--- config.mk ---
export PLATFORM = ihp-sg13g2
export DESIGN_NAME = axis_align_arb
export DESIGN_NICKNAME = d
export VERILOG_FILES = /design/src/rtl/axis_align_arb.sv
export SDC_FILE = /design/constraint.sdc
export NUM_CORES = 1
export LEC_CHECK = 0
export ABC_AREA = 1
export BUFFER_PORTS_ARGS = -buffer_cell sg13g2_buf_2
export CELL_PAD_IN_SITES_DETAIL_PLACEMENT = 1
export CELL_PAD_IN_SITES_GLOBAL_PLACEMENT = 2
export CORE_UTILIZATION = 31
export CTS_CLUSTER_DIAMETER = 30
export DETAILED_ROUTE_END_ITERATION = 16
export GPL_ROUTABILITY_DRIVEN = 1
export GPL_TIMING_DRIVEN = 0
export PLACE_DENSITY_LB_ADDON = 0.1
export SLEW_MARGIN = 25
export SYNTH_ARGS = -nofsm -noshare
export SYNTH_HDL_FRONTEND = slang
export SYNTH_SLANG_ARGS = --single-unit
--- constraint.sdc ---
create_clock -name clk -period 2 [get_ports clk]
set_clock_uncertainty 0.15 [all_clocks]
set_input_delay 0.2 -clock clk [delete_from_list [all_inputs] [get_ports clk]]
set_output_delay 0.2 -clock clk [all_outputs]
set_load 0.01 [all_outputs]
--- src/rtl/axis_align_arb.sv ---
// Round-robin packet arbiter feeding axis_align through a 2-entry skid buffer.
// One source is locked from its first beat to its tlast beat; s_axis_tready is registered.
module axis_align_arb #(
   parameter int AXIS_DW   = 64,
   parameter int NUM_PORTS = 4,
   parameter int CNT_W     = 16,
   localparam int AXIS_KW  = ((AXIS_DW - 1) >> 3) + 1,
   localparam int IDW      = $clog2(NUM_PORTS)
) (
   input  logic                           clk,
   input  logic                           rst_n,
   input  logic [NUM_PORTS-1:0]           port_en,
   input  logic [NUM_PORTS-1:0]           s_axis_tvalid,
   output logic [NUM_PORTS-1:0]           s_axis_tready,
   input  logic [NUM_PORTS*AXIS_DW-1:0]   s_axis_tdata,
   input  logic [NUM_PORTS*AXIS_KW-1:0]   s_axis_tkeep,
   input  logic [NUM_PORTS-1:0]           s_axis_tlast,
   output logic                           m_axis_tvalid,
   input  logic                           m_axis_tready,
   output logic [AXIS_DW-1:0]             m_axis_tdata,
   output logic [AXIS_KW-1:0]             m_axis_tkeep,
   output logic                           m_axis_tlast,
   output logic [IDW-1:0]                 m_axis_tid,
   output logic [CNT_W-1:0]               pkt_cnt
);

   typedef enum logic {IDLE, BUSY} state_t;

   state_t               state_q, state_d;
   logic [IDW-1:0]       grant_q, grant_d, rr_ptr_q, rr_ptr_d, pick;
   logic                 pick_valid;
   logic [NUM_PORTS-1:0] req, ready_q, ready_d;
   logic [CNT_W-1:0]     pkt_cnt_q;

   logic [AXIS_DW-1:0]   sel_data;
   logic [AXIS_KW-1:0]   sel_keep;
   logic                 sel_last;
   logic                 take, take_last;

   logic [AXIS_DW-1:0]   buf_data [2];
   logic [AXIS_KW-1:0]   buf_keep [2];
   logic                 buf_last [2];
   logic [IDW-1:0]       buf_id   [2];
   logic                 wr_ptr, rd_ptr;
   logic [1:0]           count_q, count_d;
   logic                 pop, stall, skid_full;

   assign req       = s_axis_tvalid & port_en;
   assign sel_data  = s_axis_tdata[int'(grant_q)*AXIS_DW +: AXIS_DW];
   assign sel_keep  = s_axis_tkeep[int'(grant_q)*AXIS_KW +: AXIS_KW];
   assign sel_last  = s_axis_tlast[grant_q];
   assign take      = (state_q == BUSY) && ready_q[grant_q] && s_axis_tvalid[grant_q];
   assign take_last = take && sel_last;

   assign m_axis_tvalid = (count_q != 2'd0);
   assign pop           = m_axis_tvalid && m_axis_tready;
   assign stall         = m_axis_tvalid && !m_axis_tready;

   // Scan from the port after the last winner so every requester gets a turn.
   always_comb begin
      int idx;
      logic [IDW-1:0] cand;
      pick       = '0;
      pick_valid = 1'b0;
      idx        = 0;
      cand       = '0;
      for (int i = 1; i <= NUM_PORTS; i++) begin
         idx = int'(rr_ptr_q) + i;
         if (idx >= NUM_PORTS) idx = idx - NUM_PORTS;
         cand = IDW'(idx);
         if (!pick_valid && req[cand]) begin
            pick_valid = 1'b1;
            pick       = cand;
         end
      end
   end

   always_comb begin
      count_d = count_q;
      if (take && !pop)      count_d = count_q + 2'd1;
      else if (!take && pop) count_d = count_q - 2'd1;
   end

   // A stalled single entry counts as full so a push never meets a full buffer.
   assign skid_full = (count_d == 2'd2) || ((count_d == 2'd1) && stall);

   always_comb begin
      state_d  = state_q;
      grant_d  = grant_q;
      rr_ptr_d = rr_ptr_q;
      ready_d  = '0;
      case (state_q)
         IDLE: begin
            if (pick_valid) begin
               grant_d  = pick;
               rr_ptr_d = pick;
               state_d  = BUSY;
            end
         end
         BUSY: begin
            if (take_last) state_d = IDLE;
         end
         default: state_d = IDLE;
      endcase
      if ((state_d == BUSY) && !skid_full) ready_d[grant_d] = 1'b1;
   end

   always_ff @(posedge clk or negedge rst_n) begin
      if (!rst_n) begin
         state_q   <= IDLE;
         grant_q   <= '0;
         rr_ptr_q  <= IDW'(NUM_PORTS - 1);
         ready_q   <= '0;
         pkt_cnt_q <= '0;
      end else begin
         state_q  <= state_d;
         grant_q  <= grant_d;
         rr_ptr_q <= rr_ptr_d;
         ready_q  <= ready_d;
         if (take_last) pkt_cnt_q <= pkt_cnt_q + 1'b1;
      end
   end

   always_ff @(posedge clk or negedge rst_n) begin
      if (!rst_n) begin
         for (int i = 0; i < 2; i++) begin
            buf_data[i] <= '0;
            buf_keep[i] <= '0;
            buf_last[i] <= 1'b0;
            buf_id[i]   <= '0;
         end
         wr_ptr  <= 1'b0;
         rd_ptr  <= 1'b0;
         count_q <= 2'd0;
      end else begin
         if (take) begin
            buf_data[wr_ptr] <= sel_data;
            buf_keep[wr_ptr] <= sel_keep;
            buf_last[wr_ptr] <= sel_last;
            buf_id[wr_ptr]   <= grant_q;
            wr_ptr           <= ~wr_ptr;
         end
         if (pop) rd_ptr <= ~rd_ptr;
         count_q <= count_d;
      end
   end

   assign s_axis_tready = ready_q;
   assign m_axis_tdata  = buf_data[rd_ptr];
   assign m_axis_tkeep  = buf_keep[rd_ptr];
   assign m_axis_tlast  = buf_last[rd_ptr];
   assign m_axis_tid    = buf_id[rd_ptr];
   assign pkt_cnt       = pkt_cnt_q;

endmodule

; ---- After elaboration in Yosys (flattened, before gate mapping)
; Index checks and enable logic that the tools add are counted.
[totals]
in_bits = 303
register_bits = 179
output_inout_bits = 96
[classes]
eq_ne = 2
n_addsub = 11
reduce_logical = 24
n_lt_le_gt_ge = 14
bitwise = 6
shifts = 2
n_mux = 60
[op_table]
columns = cell, count
row1 = $mux W64, 4
row2 = $shiftx A256 B9 Y64, 1
row3 = $bwmux W128, 1
row4 = $demux W64 S1, 1
row5 = $mux W2, 16
row6 = $mux W8, 4
row7 = $shiftx A32 B6 Y8, 1
row8 = $lt A2 B3 Y1 const B, 6
row9 = $mux W1, 18
row10 = $add A16 B1 Y16 const B, 1
row11 = $bwmux W16, 1
row12 = $bmux W1 S2, 7
row13 = $logic_and A1 B1 Y1, 14
row14 = $sub A2 B1 Y2 const B, 5
row15 = $ge A3 B3 Y1 const B, 3
row16 = $demux W8 S1, 1
row17 = $logic_not A1 Y1, 7
row18 = $add A2 B2 Y3 const B, 2
row19 = $add A2 B3 Y4 const B, 1
row20 = $and A4 B4 Y4, 1
row21 = $bwmux W4, 1
row22 = $ge A2 B2 Y1 const B, 2
row23 = $ge A4 B3 Y1 const B, 1
row24 = $mux W4, 1
row25 = 16 further kinds, 19

; ---- Longest topological paths before layout
; Gate-level depths: netlist of run 1.
[logic_depth]
word_depth = 22
depth_mapped = 13
ltp_nobuf = 12

; ---- Worst setup path before layout of run 1
; No wires, ideal clock.
[synth_path]
path_type = reg2reg
start = register grant_q[1]
end = register buf_data[37] (netlist bit)
period_less_slack_ns = 1.401
arrival_ns = 1.129
stages_incl_launch_ff = 12
slack_ns = 0.599
cell_sequence = dfrbpq_1 buf_8 inv_4 nand3_1 nand3_1 nand3_1 buf_4 nor2b_1 buf_2 buf_8 buf_2 mux2_1
[synth_via]
elab_chain_len = 4
word_cells_on_any_way = 8
cone_classes = shift (1) / mux (5) / reduce/logical (2)
[synth_lines]
columns = item, line
row1 = "start, declared", 30  ; logic [IDW-1:0] grant_q, grant_d, rr_ptr_q, rr_ptr_d, pick;
row2 = "start signal, assigned", 117  ; grant_q <= grant_d;
row3 = "parallel branches: the longest is 4 deep, another holds $shiftx A256 B9 Y64", -
row4 = "end signal, assigned by index", 137  ; buf_data[wr_ptr] <= sel_data;
row5 = "end, declared", 40  ; logic [AXIS_DW-1:0] buf_data [2];
; Parallel ways; which one is timed is not known. The select of a mux whose other input is x is not followed.
; A chain may end at the register's enable or synchronous reset.

; ---- Worst setup path after layout of run 1
[layout_path]
start = register grant_q[1]
end = register buf_data[44] (netlist bit)
; Same word-level chain as after synthesis.

==> reports/summary.txt, run 1 <==
Detailed Place HPWL: 55.2 mm
Worst reg2reg setup slack: 0.13 ns
Max Cap Viol: 0
Initial antenna violation count: 0
Final setup fails: 0
Maximum clock path buffer count: 3
CTS tree: built
First-pass GRT wire length: 99.3 mm
Final worst-path setup slack: 0.133 ns
Slew @ Worst Pin: 0.291 ns
Post-Place Setup Slack: -0.460 ns
Net Count, Synth: 1,547
Min-delay src: s_axis_tdata[117]
# rows: 63
Min Tclk post-route: 1.87 ns
CP max FO: 8
Slew Viols, Final: 0
Synthesized area per cell: 14.7 µm²
Hold depth: 5
Multi-input logic area: 8200 µm²
Area Overhead vs Synth: 43.6%
Vias in the first global route: 12,400
Dominant cell type by area after synthesis: dfrbpq_1
Fin crit share: 93.4%
Tapcells: 0
#FFs+latches synth: 179
Unrepaired setup endpoints after global routing: no
Total Nets Final: 2,225
Post-Route WL: 69.0 mm
Mapped Area: 18,300 µm²
R2R depth: 13
Inserted Clock Buffers: 49
Reg-to-reg critical path startpoint: grant_q[1]
H-tree levels: 5
Core area: 57,800 µm²
Total gr overflow: 0
Post-Place Cell Area: 22,800 µm²
Pins over their fanout limit: 1
GRT Total Usage: 11.4%
Top cells by area, synth: dfrbpq_1 48%, nand2_1 13%, a21oi_1 7.7%
Min-Delay Endpoint: buf_data[117]
Via count: 11,300
Clock Root Buffer: buf_8
Buffers added on ports: 398
Slew margin rel.: 88.4%
Final ANT Viol Nets: 0
Critical Path End Type: flip-flop
Post-synthesis sequential area ratio: 47.9%
Gpl congestion: 0.551
Total I/O pin count: 399
Worst-Skew Late Latency: 0.38 ns
Pwr dens: 752 nW/µm²
Critical path required time: 2.10 ns
Average wire per standard cell: 35.7 µm
Max Fclk: 0.535 GHz
WP data arrival: 1.97 ns
Critical path class: reg2reg
Post-synth cell types: 27
Synth Warn #: 1
FF+latch area: 8770 µm²
Max IR drop VDD: 27.3 mV
Primary FF master, synth: dfrbpq_1
Die area: 77,400 µm²
Status: finished, violations left
Reg clk slew, reported paths: 0.03 ns
Worst Hold Class: in2reg
Final hold vios: 0
Post-DR vias/cell: 5.85
R2R Path End: buf_data[44]
Antenna diodes: 0
Synth top area share: 47.9%
Lkg Pwr: 1980 nW
Final Util: 45.5%
Layout fillers: 4,131
Clock sink count: 179
Die width: 278 µm
CP startpoint kind: flip-flop
Failing checks: fanout limit
Detailed Routing Iterations Pass 1: 4
Post-Place Cells: 1,761
Cell Count, Final, Fillers Out: 1,933
Hold WS: 0.0151 ns
Layout cell share with drive strength beyond 1: 27.3%
Drc violations: 0
1st-iter DRT viols: 445
Largest net degree at the start of global routing: 17
Initial core utilization: 31.7%
Design Area, Final: 26,300 µm²
Synth Instances: 1,244
DIE HEIGHT: 278 µm
==> per-stage QoR <==
step	setup TNS, ns	power (mW)
floorplan	0	12.1
global placement	-158.09	15.4
detailed placement	-33.27	16.0
CTS	0	19.9
global route	0	21.0
finish	0	19.8
==> how the worst max path moves through the flow <==
| stage | slack [ns] | startpoint | endpoint |
|---|---|---|---|
| floorplan | 0.60 | grant_q[1] | buf_data[37] |
| global placement | -0.97 | rst_n | buf_data[92] |
| detailed placement | -0.46 | grant_q[0] | buf_data[98] |
| CTS | 0.002 | grant_q[0] | buf_data[111] |
| global route | 0.003 | grant_q[1] | buf_data[46] |
| finish | 0.13 | grant_q[1] | buf_data[44] |
==> cell usage after synthesis (12+ instances only) <==
cell type  number
inv_1          95
a21oi_1       156
buf_1          69
xnor2_1        15
nor2_1         12
o21ai_1       148
buf_2          23
mux2_1         75
dfrbpq_1      179
a22oi_1        73
nand3_1        25
nand2_1       336
==> layout by cell type (no fill, tap or decap) <==
master / instances
nand2_1: 336
xnor2_1: 15
a22oi_1: 73
buf_1: 147
buf_4: 15
dfrbpq_1: 178
nand2_2: 3
and3_1: 1
nor2b_2: 1
xor2_1: 4
nor2_2: 2
inv_2: 1
nand3_1: 25
nand4_1: 4
dfrbpq_2: 1
inv_1: 108
o21ai_1: 148
a21oi_2: 1
mux2_1: 75
nor3_1: 4
a21oi_1: 156
nor2b_1: 7
inv_8: 1
buf_2: 448
inv_4: 3
dlygate4sd3_1: 111
buf_16: 16
buf_8: 35
nor2_1: 12
nand2b_1: 2
==> cells by family after synthesis <==
| group | after synthesis | synth area share (%) |
|---|---|---|
| and+or+nand+nor | 397 | 16.3 |
| AOI/OAI and AO/OA | 378 | 19.5 |
| buffers and inverters | 196 | 7.43 |
| DFF | 179 | 47.9 |
| muxes | 75 | 7.43 |
| xor gates and xnor gates | 19 | 1.51 |
==> layout make-up <==
class / count / share of cell area, %
clock buffers: 49 / 5.71
flip-flops and latches: 179 / 33.3
plain buffers: 95 / 2.98
repair buffers: 628 / 24.4
inverters: 100 / 2.18
clock inverters: 13 / 0.269
multi-input cells: 869 / 31.1
==> metal layers <==
metal | vias up | track usage [%] | wire [µm]
Metal2 | 5442 | 28.0 | 36600
Metal3 | 177 | 18.3 | 30800
Metal4 | 2 | 0.400 | 1540
Metal5 | - | 0 | 13
Metal1 | 5684 | - | -
==> flip-flops by register name, indices dropped and copies added (netlist names) <==
name / flops
rd_ptr: 1
buf_last: 2
s_axis_tready: 4
buf_id: 4
pkt_cnt: 16
grant_q: 2
buf_data: 128
buf_keep: 16
count_q: 2
rr_ptr_q: 2
state_q: 1
wr_ptr: 1
==> repair_timing <==
item / CTS / global route
pin swaps: 0 / 2
cloned: 0 / 0
hold buffers: 110 / 1
hold endpoints to repair: 91 / 1
setup buffers: 0 / 0
resized for setup: 26 / 28
setup endpoints to repair: 186 / 161
==> critical path: stages (launching register included) <==
cell and delay [ns]:
dfrbpq_1 0.18, buf_8 0.08, inv_4 0.04, nand3_1 0.11, nand3_1 0.07, nand3_1 0.08
buf_4 0.12, nor2b_1 0.06, buf_2 0.14, buf_8 0.10, buf_4 0.13, buf_2 0.14
buf_4 0.15, mux2_1 0.18
==> power by group <==
part / switching (mW) / internal [mW]
sequential: 0.435 / 7.20
combinational: 5.16 / 3.34
clock: 1.26 / 2.40
Power figures use the tool's default switching activity.
==> run 2, diff against run 1 <==
ABC_AREA = unset   (was 1)
CORE_UTILIZATION = 36   (was 31)
==> reports/summary.txt, run 2 <==
Status: finished, violations left (unchanged)
Failing checks: fanout limit (unchanged)
Detailed Place HPWL: 38.1 mm (was 55.2 mm)
Post-DR vias/cell: 5.92 (was 5.85)
Die width: 255 µm (was 278 µm)
Dominant cell type by area after synthesis: dfrbpq_1 (unchanged)
Layout fillers: 2,899 (was 4,131)
Post-synth cell types: 32 (was 27)
Slew @ Worst Pin: 0.427 ns (was 0.291 ns)
Post-synthesis sequential area ratio: 50.4% (was 47.9%)
Slew margin rel.: 83.0% (was 88.4%)
Total gr overflow: 0 (unchanged)
WP data arrival: 2.04 ns (was 1.97 ns)
Top cells by area, synth: dfrbpq_1 50%, mux2_1 24%, mux4_1 16% (was dfrbpq_1 48%, nand2_1 13%, a21oi_1 7.7%)
Simple-gate share of the synthesized area: 3.61% (was 16.3%)
Lkg Pwr: 1550 nW (was 1980 nW)
Largest net degree at the start of global routing: 17 (unchanged)
# rows: 57 (was 63)
Max IR drop VDD: 7.40 mV (was 27.3 mV)
Min-Delay Endpoint: buf_data[77] (was buf_data[117])
H-tree levels: 5 (unchanged)
Antenna diodes: 0 (unchanged)
Slowest stage delay, CP: 0.23 ns (was 0.18 ns)
Crit-path cells: buf_4, mux4_1, buf_4, nor2_2, nand2_2, buf_8, buf_2, buf_8, buf_1, mux2_1 (was buf_8, inv_4, nand3_1, nand3_1, nand3_1, buf_4, nor2b_1, buf_2, buf_8, buf_4, buf_2, buf_4, mux2_1)
Final worst-path setup slack: 0.0714 ns (was 0.133 ns)
Final Util: 51.1% (was 45.5%)
Clock sink count: 179 (unchanged)
Gpl congestion: 0.576 (was 0.551)
First-pass GRT wire length: 67.5 mm (was 99.3 mm)
Core area: 47,300 µm² (was 57,800 µm²)
Most frequent cells in the layout: 425 x buf_2, 226 x mux2_1, 179 x dfrbpq_1, 77 x buf_1, 74 x mux4_1 (was 448 x buf_2, 336 x nand2_1, 178 x dfrbpq_1, 156 x a21oi_1, 148 x o21ai_1)
Mapped Area: 17,400 µm² (was 18,300 µm²)
Critical path class: reg2reg (unchanged)
Total I/O pin count: 399 (unchanged)
Maximum clock path buffer count: 3 (unchanged)
Pins over their fanout limit: 1 (unchanged)
Reg-to-reg critical path startpoint: grant_q[1] (unchanged)
Min Tclk post-route: 1.93 ns (was 1.87 ns)
FF+latch area: 8770 µm² (about the same)
Tapcells: 0 (unchanged)
GRT Total Usage: 9.34% (was 11.4%)
CP max FO: 8 (unchanged)
Min-delay src: s_axis_tdata[77] (was s_axis_tdata[117])
Inserted Clock Buffers: 49 (unchanged)
Largest Register: buf_data (unchanged)
Post-Place Setup Slack: -0.161 ns (was -0.460 ns)
R2R depth: 10 (was 13)
Total power: 18.5 mW (was 19.8 mW)
Commonest non-fill, non-tap cell in the layout: buf_2 (unchanged)
Final ANT Viol Nets: 0 (unchanged)
CP startpoint kind: flip-flop (unchanged)
#FFs+latches synth: 179 (unchanged)
Post-Route WL: 48.0 mm (was 69.0 mm)
Max Cap Viol: 0 (unchanged)
Average wire per standard cell: 38.9 µm (was 35.7 µm)
Pwr dens: 767 nW/µm² (was 752 nW/µm²)
Initial antenna violation count: 0 (unchanged)
Synth cell count leaders: 226 x mux2_1, 179 x dfrbpq_1, 74 x mux4_1, 25 x buf_1, 16 x nand2_1 (was 336 x nand2_1, 179 x dfrbpq_1, 156 x a21oi_1, 148 x o21ai_1, 95 x inv_1)
Critical path required time: 2.11 ns (was 2.10 ns)
Sum Neg Setup Slack: 0 ns (unchanged)
WP depth: 10 (was 13)
Layout cell share with drive strength beyond 1: 40.4% (was 27.3%)
Synth Instances: 641 (was 1,244)
Max Fclk: 0.519 GHz (was 0.535 GHz)
Worst Hold Class: in2reg (unchanged)
Synth top area share: 50.4% (was 47.9%)
Buffers added on ports: 398 (unchanged)
XOR/XNOR share of the synthesized area: 1.59% (was 1.51%)
Most common cell in the netlist: mux2_1 (was nand2_1)
Critical Path End Type: flip-flop (unchanged)
R2R Path End: buf_data[35] (was buf_data[44])
Largest family of logic cells by synthesized area: multiplexers (was compound AO/OA/AOI/OAI gates)
Via count: 7,311 (was 11,300)
Mux share of post-synthesis cell area: 39.8% (was 7.43%)
Hold depth: 3 (was 5)
Drc violations: 0 (unchanged)
Final setup fails: 0 (unchanged)
Vias in the first global route: 8,281 (was 12,400)
Clock Root Buffer: buf_8 (unchanged)
Multi-input logic area: 8020 µm² (was 8200 µm²)
Bufs and invs on worst path: 6 (was 8)
Worst-Skew Late Latency: 0.37 ns (was 0.38 ns)
Max reg flops: 128 (unchanged)
Initial core utilization: 36.8% (was 31.7%)
Total Nets Final: 1,527 (was 2,225)
Synth Warn #: 1 (unchanged)
CTS tree: built (unchanged)
Critical path origin: grant_q[1] (unchanged)
Reg clk slew, reported paths: 0.03 ns (about the same)
1st-iter DRT viols: 246 (was 445)
DIE HEIGHT: 255 µm (was 278 µm)
Final hold vios: 0 (unchanged)
Complex-gate fraction of the synthesized area: 1.11% (was 19.5%)
Slew Viols, Final: 0 (unchanged)
Die area: 64,900 µm² (was 77,400 µm²)
Net Count, Synth: 944 (was 1,547)
Top delay family on crit path: buffers and inverters (unchanged)
Fin crit share: 96.4% (was 93.4%)
Primary FF master, synth: dfrbpq_1 (unchanged)
Slowest cell on crit path: mux4_1 (was dfrbpq_1)
Worst reg2reg setup slack: 0.07 ns (was 0.13 ns)
Area Overhead vs Synth: 38.9% (was 43.6%)
Detailed Routing Iterations Pass 1: 4 (unchanged)
Synthesized area per cell: 27.1 µm² (was 14.7 µm²)
[run 2: kinds of logic (layout without fill, tap and decap cells)]
family,after synthesis,after routing
multiplexers,300,300
flip-flops,179,179
AND/OR/NAND/NOR,65,65
buffers and inverters,60,654
XOR/XNOR,19,19
AO/OA/AOI/OAI,18,18
[run 2: metrics by stage]
step / std cells / hold slack, ns / instance area [µm²]
6_report: 1235 / 0.0344 / 24100
5_1_grt: 1235 / -0.00796 / 24100
4_1_cts: 1178 / 0.000855 / 23200
3_5_place_dp: 1113 / 0.125 / 21500
3_3_place_gp: 1039 / 0.124 / 21000
2_1_floorplan: 641 / 0.136 / 17400
[run 2: worst min-delay path, cell delays in order]
cell and delay [ns]:
buf_2 0.05, mux4_1 0.16, mux2_1 0.09
[run 2: worst max-delay path by stage]
stage / slack [ns] / end
finish: 0.07 / buf_data[35]
global route: -0.001 / m_axis_tdata[50]
CTS: 0.01 / buf_data[46]
detailed placement: -0.16 / buf_data[95]
global placement: -0.94 / buf_data[26]
floorplan: 0.61 / buf_data[100]
[run 2: metal layers]
layer   vias up  wire (µm)  track usage [%]
Metal1     3847          -                -
Metal4        0        132                0
Metal3       31      22000             15.8
Metal5        -          0                0
Metal2     3433      25900             22.2
[run 2: layout make-up]
cell class / instances / share of cell area [%]
buffer: 48 / 2.22
clock buffer: 49 / 6.23
inverter: 12 / 0.286
timing repair buffer: 532 / 21.5
clock inverter: 13 / 0.293
multi-input combinational: 402 / 33.2
sequential: 179 / 36.3
[run 2: what timing repair did]
item,CTS,global route
setup buffers,0,0
hold buffers,3,57
endpoints found under the setup margin,113,38
resized for setup,16,9
hold endpoints to repair,4,38
[run 2: power breakdown]
part	internal (mW)	switching, mW	total [mW]
sequential	7.13	0.531	7.67
combinational	4.31	2.96	7.27
clock	2.39	1.18	3.58
==> run 3, diff against run 2 <==
--- a/config.mk
+++ b/config.mk
@@ -13,5 +13,4 @@
 export DETAILED_ROUTE_END_ITERATION = 16
 export GPL_ROUTABILITY_DRIVEN = 1
-export GPL_TIMING_DRIVEN = 0
 export PLACE_DENSITY_LB_ADDON = 0.1
 export SLEW_MARGIN = 25
==> constraint.sdc (replaced) <==
create_clock -name clk -period 2 [get_ports clk]
set_clock_uncertainty 0.15 [all_clocks]
set_input_delay 0.1 -clock clk [delete_from_list [all_inputs] [get_ports clk]]
set_output_delay 0.1 -clock clk [all_outputs]
set_load 0.01 [all_outputs]
==> reports/summary.txt, run 3 (synthesis gave the netlist of run 2 again) <==
Initial antenna violation count: 0 (unchanged)
Inserted Clock Buffers: 49 (unchanged)
Total power: 18.8 mW (was 18.5 mW)
Buffers added on ports: 398 (unchanged)
Clock sink count: 179 (unchanged)
Commonest non-fill, non-tap cell in the layout: buf_2 (unchanged)
Antenna diodes: 0 (unchanged)
Average wire per standard cell: 35.6 µm (was 38.9 µm)
Core area: 47,300 µm² (unchanged)
Final ANT Viol Nets: 0 (unchanged)
Detail Route Metal4 WL: 1.15 mm (was 132 µm)
CP max FO: 8 (unchanged)
Fin crit share: 94.2% (was 96.4%)
Min Tclk post-route: 1.88 ns (was 1.93 ns)
Initial core utilization: 36.8% (unchanged)
Failing checks: fanout limit (unchanged)
Critical path required time: 2.10 ns (was 2.11 ns)
Min-delay src: s_axis_tdata[128] (was s_axis_tdata[77])
Via count: 7,745 (was 7,311)
Worst-Skew Late Latency: 0.37 ns (about the same)
Critical path class: reg2reg (unchanged)
GRT Total Usage: 9.65% (was 9.34%)
# rows: 57 (unchanged)
Final hold vios: 0 (unchanged)
Area Overhead vs Synth: 50.3% (was 38.9%)
Layout cell share with drive strength beyond 1: 35.2% (was 40.4%)
Final worst-path setup slack: 0.115 ns (was 0.0714 ns)
Slew @ Worst Pin: 0.426 ns (was 0.427 ns)
Critical path origin: grant_q[1] (unchanged)
Most frequent cells in the layout: 415 x buf_2, 226 x mux2_1, 196 x dlygate4sd3_1, 179 x dfrbpq_1, 85 x buf_1 (was 425 x buf_2, 226 x mux2_1, 179 x dfrbpq_1, 77 x buf_1, 74 x mux4_1)
Gpl congestion: 0.590 (was 0.576)
Tapcells: 0 (unchanged)
Max reg flops: 128 (unchanged)
Critical Path End Type: flip-flop (unchanged)
Detailed Place HPWL: 36.7 mm (was 38.1 mm)
FF+latch area: 8770 µm² (unchanged)
Post-CTS Setup Inserts: 0 (unchanged)
Max Cap Viol: 0 (unchanged)
Highest routed layer: Metal5 (was Metal4)
Total gr overflow: 0 (unchanged)
Post-DR vias/cell: 5.70 (was 5.92)
Clock Root Buffer: buf_8 (unchanged)
Largest Register: buf_data (unchanged)
Status: finished, violations left (unchanged)
Die area: 64,900 µm² (unchanged)
Post-Route WL: 48.4 mm (was 48.0 mm)
Maximum clock path buffer count: 3 (unchanged)
Layout fillers: 2,783 (was 2,899)
Total Nets Final: 1,650 (was 1,527)
Die width: 255 µm (unchanged)
Final setup fails: 0 (unchanged)
Total I/O pin count: 399 (unchanged)
CP startpoint kind: flip-flop (unchanged)
Routed wl Metal3: 20.6 mm (was 22.0 mm)
Max IR drop VDD: 17.0 mV (was 7.40 mV)
CTS tree: built (unchanged)
First-pass GRT wire length: 70.6 mm (was 67.5 mm)
1st-iter DRT viols: 253 (was 246)
WP data arrival: 1.98 ns (was 2.04 ns)
Metal2 Routed Length: 26.6 mm (was 25.9 mm)
Unrepaired setup endpoints after global routing: no
Pins over their fanout limit: 1 (unchanged)
Lkg Pwr: 1460 nW (was 1550 nW)
Post-Place Setup Slack: 0.273 ns (was -0.161 ns)
Detailed Routing Iterations Pass 1: 4 (unchanged)
Pwr dens: 719 nW/µm² (was 767 nW/µm²)
Worst Hold Class: in2reg (unchanged)
Vias in the first global route: 8,878 (was 8,281)
Sum Neg Setup Slack: 0 ns (unchanged)
Drc violations: 0 (unchanged)
Max Fclk: 0.531 GHz (was 0.519 GHz)
Slew Viols, Final: 0 (unchanged)
Multi-input logic area: 8020 µm² (unchanged)
Largest net degree at the start of global routing: 17 (unchanged)
Reg-to-reg critical path startpoint: grant_q[1] (unchanged)
DIE HEIGHT: 255 µm (unchanged)
Reg clk slew, reported paths: 0.03 ns (about the same)
H-tree levels: 5 (unchanged)
Slew margin rel.: 83.0% (about the same)
[run 3: cell count changes in the layout (fill, tap and decap cells not counted)]
cell and delta:
buf_8 -4, buf_1 +8, dlygate4sd3_1 +136, buf_2 -10, buf_4 -7
[run 3: final timing paths]
check                                to  slack, ns  cells after the start
max                         buf_keep[9]       0.12                      6
min in group asynchronous  buf_data[61]       0.30                      3
min reg2reg                 pkt_cnt[15]       0.14                      1
max reg2reg                 buf_keep[9]       0.12                      6
min                        buf_data[64]      0.009                      3
max in group asynchronous  buf_data[12]       0.85                      5
[run 3: power by group]
group / internal [mW] / total [mW] / switching (mW)
Sequential: 7.14 / 7.73 / 0.593
Clock: 2.39 / 3.55 / 1.16
Combinational: 4.72 / 7.51 / 2.79
Total: 14.2 / 18.8 / 4.55
[run 3: area by class of cell]
cell class,count,share of cell area [%]
multi-input cells,402,30.7
clock inverters,13,0.271
repair buffers,703,29.5
inverters,12,0.264
flip-flops and latches,179,33.5
clock buffers,49,5.75
[run 3: metal layers]
metal	vias up	GRT usage, %
Metal5	-	0
Metal4	2	0.300
Metal3	95	14.7
Metal2	3556	24.6
Metal1	4092	-
[run 3: per-stage QoR]
step	hold WS, ns	std cells	utilization (%)	cell area (µm²)
finish	0.00856	1358	55.3	26100
global route	0.000262	1358	55.3	26100
CTS	0.000257	1358	55.3	26100
detailed placement	0.125	1100	45.2	21400
global placement	0.125	1100	45.2	21400
floorplan	0.0470	641	-	17400
[run 3: worst max-delay path, cell delays in order (launching register included)]
cell           delay, ns
dfrbpq_1            0.28
buf_4               0.21
buf_1               0.16
buf_1               0.22
mux4_1              0.23
mux2_1              0.13
dlygate4sd3_1       0.38
[run 3: timing repair]
| action | in CTS | in global routing |
|---|---|---|
| endpoints found under the setup margin | 0 | 20 |
| gates resized for setup | 0 | 6 |
| hold buffers | 196 | 0 |
| hold endpoints to repair | 150 | 0 |
